===== src/rtl/attack_resolver.sv =====
// Resolves one attack per start pulse: LFSR roll, hit/miss decision, saturating HP
// subtraction on the defender, a one-cycle done strobe and the game-over latch.
module attack_resolver #(
  parameter int          HP_W      = 7,
  parameter int          HP_INIT   = 100,
  parameter logic [7:0]  LFSR_SEED = 8'hA5
) (
  input  logic            clk,
  input  logic            resetn,
  input  logic            start,
  input  logic            attacker,
  input  logic [4:0]      dmg,
  input  logic [4:0]      accu,
  input  logic            new_game,
  output logic [HP_W-1:0] hp_p1,
  output logic [HP_W-1:0] hp_p2,
  output logic            busy,
  output logic            done,
  output logic            hit,
  output logic [3:0]      roll,
  output logic            game_over
);

  localparam logic [HP_W-1:0] HP_RST = HP_W'(HP_INIT);

  typedef enum logic [2:0] {IDLE, ROLL, APPLY, DONE, OVER} state_t;

  state_t          state;
  logic [7:0]      lfsr;
  logic [7:0]      lfsr_nxt;
  logic [4:0]      dmg_q;
  logic [4:0]      accu_q;
  logic            att_q;
  logic [HP_W-1:0] dmg_ext;

  function automatic logic [HP_W-1:0] sat_sub(input logic [HP_W-1:0] hp,
                                              input logic [HP_W-1:0] d);
    return (hp <= d) ? '0 : hp - d;
  endfunction

  // x^8+x^6+x^5+x^4+1; the all-zero lockup state reloads the seed
  always_comb begin
    lfsr_nxt = {lfsr[6:0], lfsr[7] ^ lfsr[5] ^ lfsr[4] ^ lfsr[3]};
    if (lfsr == 8'h00) lfsr_nxt = LFSR_SEED;
  end

  always_ff @(posedge clk or negedge resetn) begin
    if (!resetn) lfsr <= LFSR_SEED;
    else         lfsr <= lfsr_nxt;
  end

  assign dmg_ext = {{(HP_W-5){1'b0}}, dmg_q};

  always_ff @(posedge clk or negedge resetn) begin
    if (!resetn) begin
      state     <= IDLE;
      hp_p1     <= HP_RST;
      hp_p2     <= HP_RST;
      hit       <= 1'b0;
      roll      <= '0;
      busy      <= 1'b0;
      done      <= 1'b0;
      game_over <= 1'b0;
      dmg_q     <= '0;
      accu_q    <= '0;
      att_q     <= 1'b0;
    end else if (new_game) begin
      // roll and the LFSR are deliberately left running
      state     <= IDLE;
      hp_p1     <= HP_RST;
      hp_p2     <= HP_RST;
      hit       <= 1'b0;
      busy      <= 1'b0;
      done      <= 1'b0;
      game_over <= 1'b0;
    end else begin
      case (state)
        IDLE: if (start) begin
          dmg_q  <= dmg;
          accu_q <= accu;
          att_q  <= attacker;
          roll   <= lfsr[3:0];
          busy   <= 1'b1;
          state  <= ROLL;
        end
        ROLL: begin
          hit   <= ({1'b0, roll} < accu_q);
          state <= APPLY;
        end
        APPLY: begin
          if (hit) begin
            if (att_q) hp_p1 <= sat_sub(hp_p1, dmg_ext);
            else       hp_p2 <= sat_sub(hp_p2, dmg_ext);
          end
          done  <= 1'b1;
          state <= DONE;
        end
        DONE: begin
          done <= 1'b0;
          busy <= 1'b0;
          if (hp_p1 == '0 || hp_p2 == '0) begin
            game_over <= 1'b1;
            state     <= OVER;
          end else begin
            state <= IDLE;
          end
        end
        OVER:    state <= OVER;
        default: state <= IDLE;
      endcase
    end
  end

endmodule


===== config.mk =====
export PLATFORM = asap7
export DESIGN_NAME = attack_resolver
export DESIGN_NICKNAME = d
export VERILOG_FILES = /design/src/rtl/attack_resolver.sv
export SDC_FILE = /design/constraint.sdc
export NUM_CORES = 1
export LEC_CHECK = 0
export BUFFER_PORTS_ARGS = -buffer_cell BUFx2_ASAP7_75t_R
export CAP_MARGIN = 10
export CORE_UTILIZATION = 55
export CORNER = TC
export CTS_BUF_LIST = BUFx4_ASAP7_75t_R
export CTS_CLUSTER_SIZE = 14
export DETAILED_ROUTE_END_ITERATION = 12
export HOLD_SLACK_MARGIN = 8.0
export PLACE_DENSITY = 0.9
export SYNTH_ARGS = -nofsm -noshare
export SYNTH_HDL_FRONTEND = slang
export SYNTH_SLANG_ARGS = --single-unit

===== constraint.sdc =====
# times in ps, capacitances in fF
create_clock -name clk -period 290 [get_ports clk]
set_input_delay 58 -clock clk [delete_from_list [all_inputs] [get_ports clk]]
set_output_delay 58 -clock clk [all_outputs]
set_load 1 [all_outputs]

==> impl_metrics.csv, run 1 <==
group,metric,value,unit
clocking,clk_latency,58,ps
die,start_util,0.570,
critical_path,criticalPathCategory,"reg2reg",
die,dieWidth,10.6,µm
critical_path,path_cells,"INVx4 > AND2x4 > FAx1 > MAJx2 > OA211x2 > OR4x1 > AOI211x1 > AO221x2",
sta,fmax,3.28,GHz
sta,clock_skew,4.58,ps
route,via_per_inst,6.65,
clocking,holdBufCountCts,0,
yosys,netlist_instances,284,
sta,drv_slew,0,
power_and_ir_drop,powerDensity,10200,nW/µm²
die,rows,31,
route,first_pass_iters,4,
global_route,gr-total-overflow,0,
critical_path,crit_fanout,2,
route,drc,0,
yosys,ys_warn_count,1,
global_route,grt_use_total,0.0902,
cells_and_area,seq_area,16.7,µm²
placed_design,gp_congestion,0.602,
global_route,grt_pass1_wl,1310,µm
sta,finalHoldViolCount,0,
placed_design,placed_area,48.9,µm²
route,drt_iter0_drc,73,
die,io_pins,37,
clocking,root_buffer,"BUFx4",
yosys,yosys.area.top_type,"DFFASRHQNx1",
route,ant_nets,0,
yosys,ys_types,43,
clocking,cts_tree,"done",
die,die-area,112,µm²
route,dr_total_vias,3028,
route,routedWlPerCell,1.79,µm
yosys,netlist_area,40.7,µm²
global_route,grt_pass1_vias,2836,
placed_design,dp_hpwl,631,µm
global_route,grt_max_degree,31,
yosys,avgSynthCellArea,0.143,µm²
hold_path,hp-class,"in2reg",
cells_and_area,fin_area,50.0,µm²
clocking,cts_buffers,5,
yosys,ys_seq_elements,44,
power_and_ir_drop,power,0.000509,W
critical_path,end_kind,"register",
sta,fin_crit_sh,1.05,
critical_path,cpPeakStageDelay,76,ps
die,core_area,71.4,µm²
status,outcome,"complete, but fails checks",
critical_path,cpMaxStageDelayCell,"DFFASRHQNx1",
clocking,cts.path.max_buffers,2,
placed_design,port_buffers,36,
critical_path,worstSetupStartpointType,"register",
route,routed_wl,814,µm
power_and_ir_drop,peakVddDrop,3.02,mV
clocking,h-tree-depth,2,
job,drv_cap,0,
sta,setup_viol_count_final,3,
sta,setup_ws,-15.0,ps
die,die_h,10.6,µm
sta,slew_headroom,0.538,
sta,hold_ws,16.4,ps
cells_and_area,multi_input_area,21.0,µm²
cells_and_area,layout-drive-gt1-share,0.387,
cells_and_area,instances_no_fill,455,
cells_and_area,antenna_cells,0,
clocking,clock_sinks,44,
critical_path,required,331,ps
yosys,ys_seq_area_frac,0.409,
yosys,synthTopCellsByArea,"DFFASRHQNx1 (41%), NOR2x1 (4.7%), AO21x1 (4.1%)",
sta,tightest_slew,148,ps
cells_and_area,nFillCells,360,
cells_and_area,nets,409,
yosys,synth_top_area_share,0.409,
sta,period_minus_slack,305,ps
clocking,clk_pin_slew,28,ps
sta,rsz0062_at_grt,"true",
critical_path,cp.arrival,346,ps
placed_design,dp.cells,443,
sta,fin_tns_setup,-31.2,ps
power_and_ir_drop,p_leak,38.2,nW
cells_and_area,synthToLayoutAreaGrowth,22.8,%
status,violations,"setup timing",
metrics by stage:
step	utilization	setup WS (ps)
finish	0.700	-15.0
floorplan	-	-21.8
global route	0.700	-22.8
detailed placement	0.684	-16.6
CTS	0.696	-14.0
global placement	0.684	-9.42
metal layers:
layer  routed length (µm)  track usage  vias to the layer above
M5                     19       0.0151                        0
M4                    103       0.0265                       28
M2                    272        0.200                     1649
M6                      0            0                        0
M3                    419        0.195                      220
M7                      0            0                        -
M1                      -            -                     1131
critical path: cells and delay by family (launching register included):
kind,cells,cell delay (ps)
compound gates,3,78
simple gates,2,62
fa+ha+maj,2,58
flops,1,76
buf+inv,1,14
path summary, 6_finish.rpt:
path                       startpoint  endpoint  slack [ps]  cells after the start
setup / recovery             dmg_q[0]  hp_p1[4]         -15                      8
hold / removal                 dmg[4]  dmg_q[4]          16                      2
setup reg to reg             dmg_q[0]  hp_p1[4]         -15                      8
hold reg to reg               lfsr[6]   lfsr[7]          54                      1
max in group asynchronous      resetn   roll[3]         183                      2
min in group asynchronous      resetn  hp_p1[3]          21                      1
logic make-up (layout without fill, tap and decap cells):
| family | Yosys count | after routing | share of synthesized area |
|---|---|---|---|
| simple gates | 97 | 97 | 0.217 |
| buf+inv | 51 | 117 | 0.0773 |
| fa+ha+maj | 10 | 10 | 0.0358 |
| flops | 44 | 44 | 0.409 |
| compound gates | 66 | 66 | 0.199 |
| other cells | 1 | 44 | 0.00107 |
| xor+xnor | 15 | 15 | 0.0598 |
report_power, final:
group	internal (W)	leakage (nW)	switching [W]
logic	0.000129	29.9	0.000110
clock network	0.0000360	0.853	0.0000633
registers	0.000156	7.42	0.0000155
layout by cell type, fill, tap and decap left out, drive strengths merged, types with 4 or more instances in the layout:
cell type	count
BUF	77
DFFASRHQN	44
TIEHI	44
INV	40
NOR2	22
AO21	19
NAND2	16
AND3	16
OA21	15
OR3	12
AND2	11
AND4	9
MAJ	8
XNOR2	8
XOR2	7
AO221	7
AOI21	5
OR2	4
OA31	4
OR4	4
cells in the mapped netlist (all sizes together):
cell type  number
DFFASRHQN      44
INV            37
NOR2           22
AO21           19
AND3           16
NAND2          16
OA21           15
BUF            14
OR3            12
AND2           11
AND4            9
MAJ             8
XNOR2           8
AO221           7
XOR2            7
AOI21           5
OA31            4
OR2             4
OR4             4
AO22            3
OA211           3
OAI21           3
FA              2
NOR3            2
AND5            1
AO211           1
AOI211          1
AOI221          1
AOI22           1
OA221           1
OA222           1
OA22            1
TIEHI           1
timing repair:
item                                    4_1_cts  5_1_grt
gates resized for setup                       0        1
pin swaps                                     8       12
endpoints found under the setup margin        3        4
endpoints found under the hold margin         0        0
setup buffers                                 1        3
final cells by class:
cell class / count / area share
Clock buffer: 5 / 0.0102
Clock inverter: 3 / 0.00466
Inverter: 37 / 0.0362
Multi-Input combinational cell: 188 / 0.420
Sequential cell: 44 / 0.334
Tap cell: 62 / 0.0362
Tie cell: 44 / 0.0385
Timing Repair Buffer: 72 / 0.121
state kept, by name (all words and copies together) (netlist names), 3 cells and up:
register  flops
lfsr          8
roll          4
state         3
accu_q        5
dmg_q         5
hp_p2         7
hp_p1         7
(Power assumes the default switching activity.)
==> inputs of run 2 (changes only) <==
--- a/config.mk
+++ b/config.mk
@@ -7,6 +7,7 @@
 export LEC_CHECK = 0
 export BUFFER_PORTS_ARGS = -buffer_cell BUFx2_ASAP7_75t_R
 export CAP_MARGIN = 10
+export CORE_ASPECT_RATIO = 0.75
 export CORE_UTILIZATION = 55
 export CORNER = TC
 export CTS_BUF_LIST = BUFx4_ASAP7_75t_R
==> run 2 against run 1 <==
Effect of this change: the flow still finishes with violations (setup timing); worst hold slack got worse by 2.4 ps; global-route usage increased by 0.14 points; flip-flop and latch count unchanged; non-clock buffer count decreased by 5; die area increased by 0.31%; register-to-register slack got worse by 3 ps; via count increased by 0.26%; critical endpoint unchanged; highest routed layer unchanged.
==> impl_metrics.csv, run 2 (synthesis results as in run 1) <==
group,metric,value,unit
critical_path,reg2reg_depth,8,
cells_and_area,instances_no_fill,442,
cells_and_area,layout-drive-gt1-share,0.379,
route,via_per_inst,6.87,
cells_and_area,nets,404,
route,m4_length,114,µm
sta,tightest_slew,105,ps
sta,fmax,3.25,GHz
critical_path,crit_fanout,2,
route,routed_wl,811,µm
status,outcome,"complete, but fails checks",
route,ant_nets,0,
hold_path,hp-class,"in2reg",
die,dieWidth,11.9,µm
global_route,grt_pass1_vias,2804,
sta,hold_ws,14.0,ps
job,drv_cap,0,
cells_and_area,largest_reg_flops,8,
power_and_ir_drop,peakVddDrop,3.69,mV
cells_and_area,top_regs,"lfsr: 8 flops, hp_p1: 7 flops, hp_p2: 7 flops",
die,die_h,9.45,µm
sta,fin_tns_setup,-35.7,ps
sta,drv_slew,0,
die,io_pins,37,
power_and_ir_drop,p_clk_frac,0.208,
cells_and_area,antenna_cells,0,
status,violations,"setup timing",
route,drc,0,
cells_and_area,top_register,"lfsr",
critical_path,end_kind,"register",
clocking,cts_buffers,5,
sta,setup_ws,-17.5,ps
cells_and_area,fin_area,49.6,µm²
critical_path,cp.arrival,353,ps
placed_design,dpl_worst_slack,-20.1,ps
power_and_ir_drop,pwr-share-seq,0.332,
sta,period_minus_slack,308,ps
sta,rsz0062_at_grt,"true",
hold_path,hold_path_depth,2,
route,routed-wl-m3,400,µm
route,m2_length,271,µm
sta,clock_skew,4.57,ps
clocking,h-tree-depth,2,
sta,setup_viol_count_final,3,
placed_design,gp_congestion,0.571,
cells_and_area,final_cell_mix,"DFFASRHQNx1 (44), TIEHIx1 (44), BUFx2 (37), INVx1 (30), BUFx3 (26)",
clocking,clock_sinks,44,
placed_design,placed_area,48.2,µm²
power_and_ir_drop,intPower,0.000320,W
route,routedWlPerCell,1.83,µm
critical_path,worstSetupStartpointType,"register",
clocking,cts.path.max_buffers,2,
sta,slew_headroom,0.673,
clocking,cts_tree,"done",
critical_path,criticalPathCategory,"reg2reg",
clocking,clk_latency,60,ps
route,drt_iter0_drc,62,
power_and_ir_drop,p_leak,37.3,nW
route,first_pass_iters,3,
die,core_area,72.0,µm²
sta,fin_crit_sh,1.06,
clocking,clk_pin_slew,29,ps
route,dr_total_vias,3036,
die,die-area,113,µm²
placed_design,port_buffers,36,
power_and_ir_drop,switching_power,0.000195,W
global_route,grt_use_total,0.0917,
placed_design,dp.cells,431,
clocking,root_buffer,"BUFx4",
global_route,grt_max_degree,31,
power_and_ir_drop,powerDensity,10400,nW/µm²
sta,finalHoldViolCount,0,
placed_design,dp_hpwl,616,µm
global_route,grt_pass1_wl,1300,µm
die,rows,27,
cells_and_area,synthToLayoutAreaGrowth,21.7,%
global_route,gr-total-overflow,0,
critical_path,required,335,ps
power_and_ir_drop,switching_share,0.378,
power_and_ir_drop,comb_power_share,0.459,
die,start_util,0.565,
-- run 2: power groups by stage --
stage / sequential (W) / clock, W / combinational [W]
after floorplan: 0.000172 / 0 / 0.000184
after global placement: 0.000175 / 0 / 0.000223
after detailed placement: 0.000175 / 0 / 0.000228
after CTS: 0.000171 / 0.000108 / 0.000235
after global routing: 0.000172 / 0.000113 / 0.000245
final: 0.000171 / 0.000107 / 0.000236
-- run 2: per-stage QoR --
| stage | power [W] | utilization |
|---|---|---|
| after detailed placement | 0.000403 | 0.669 |
| final | 0.000514 | 0.688 |
| after global routing | 0.000531 | 0.688 |
| after CTS | 0.000513 | 0.689 |
| after global placement | 0.000398 | 0.669 |
| after floorplan | 0.000356 | - |
-- run 2: worst paths after layout --
kind / from / endpoint / slack, ps
max in group asynchronous: resetn / hp_p2[1] / 186
min in group asynchronous: resetn / roll[2] / 20
worst min register to register: lfsr[6] / lfsr[7] / 52
worst max register to register: dmg_q[0] / hp_p1[4] / -18
worst max-delay path: dmg_q[0] / hp_p1[4] / -18
worst min-delay path: accu[4] / accu_q[4] / 14
-- run 2: critical path: stages (launching register included) --
cell and delay, ps:
DFFASRHQNx1 76, INVx4 14, AND2x4 22, FAx1 24, MAJx2 38, OA211x2 39
OR4x1 38, AOI211x1 17, AO221x2 25
-- run 2: final cells by class --
type | instances | area [µm²]
clock inverter | 3 | 0.525
sequential | 44 | 16.7
clock buffer | 5 | 0.510
fill | 353 | 22.5
tap | 54 | 1.57
timing repair buffer | 67 | 5.55
multi-input combinational | 188 | 21.0
tie | 44 | 1.92
inverter | 37 | 1.81
-- run 2: repair_timing --
item | CTS | global route
setup buffers | 3 | 2
gates resized for setup | 2 | 0
pin swaps | 8 | 12
endpoints found under the setup margin | 3 | 8
hold buffers | 1 | 0
endpoints found under the hold margin | 5 | 0
-- run 2: per-layer routing --
metal | vias to the layer above | part of all wire | GRT usage
M5 | 0 | 0.030 | 0.0192
M4 | 33 | 0.14 | 0.0389
M7 | - | 0 | 0
M2 | 1648 | 0.33 | 0.212
M3 | 233 | 0.49 | 0.179
M1 | 1122 | - | -
M6 | 0 | 0 | 0
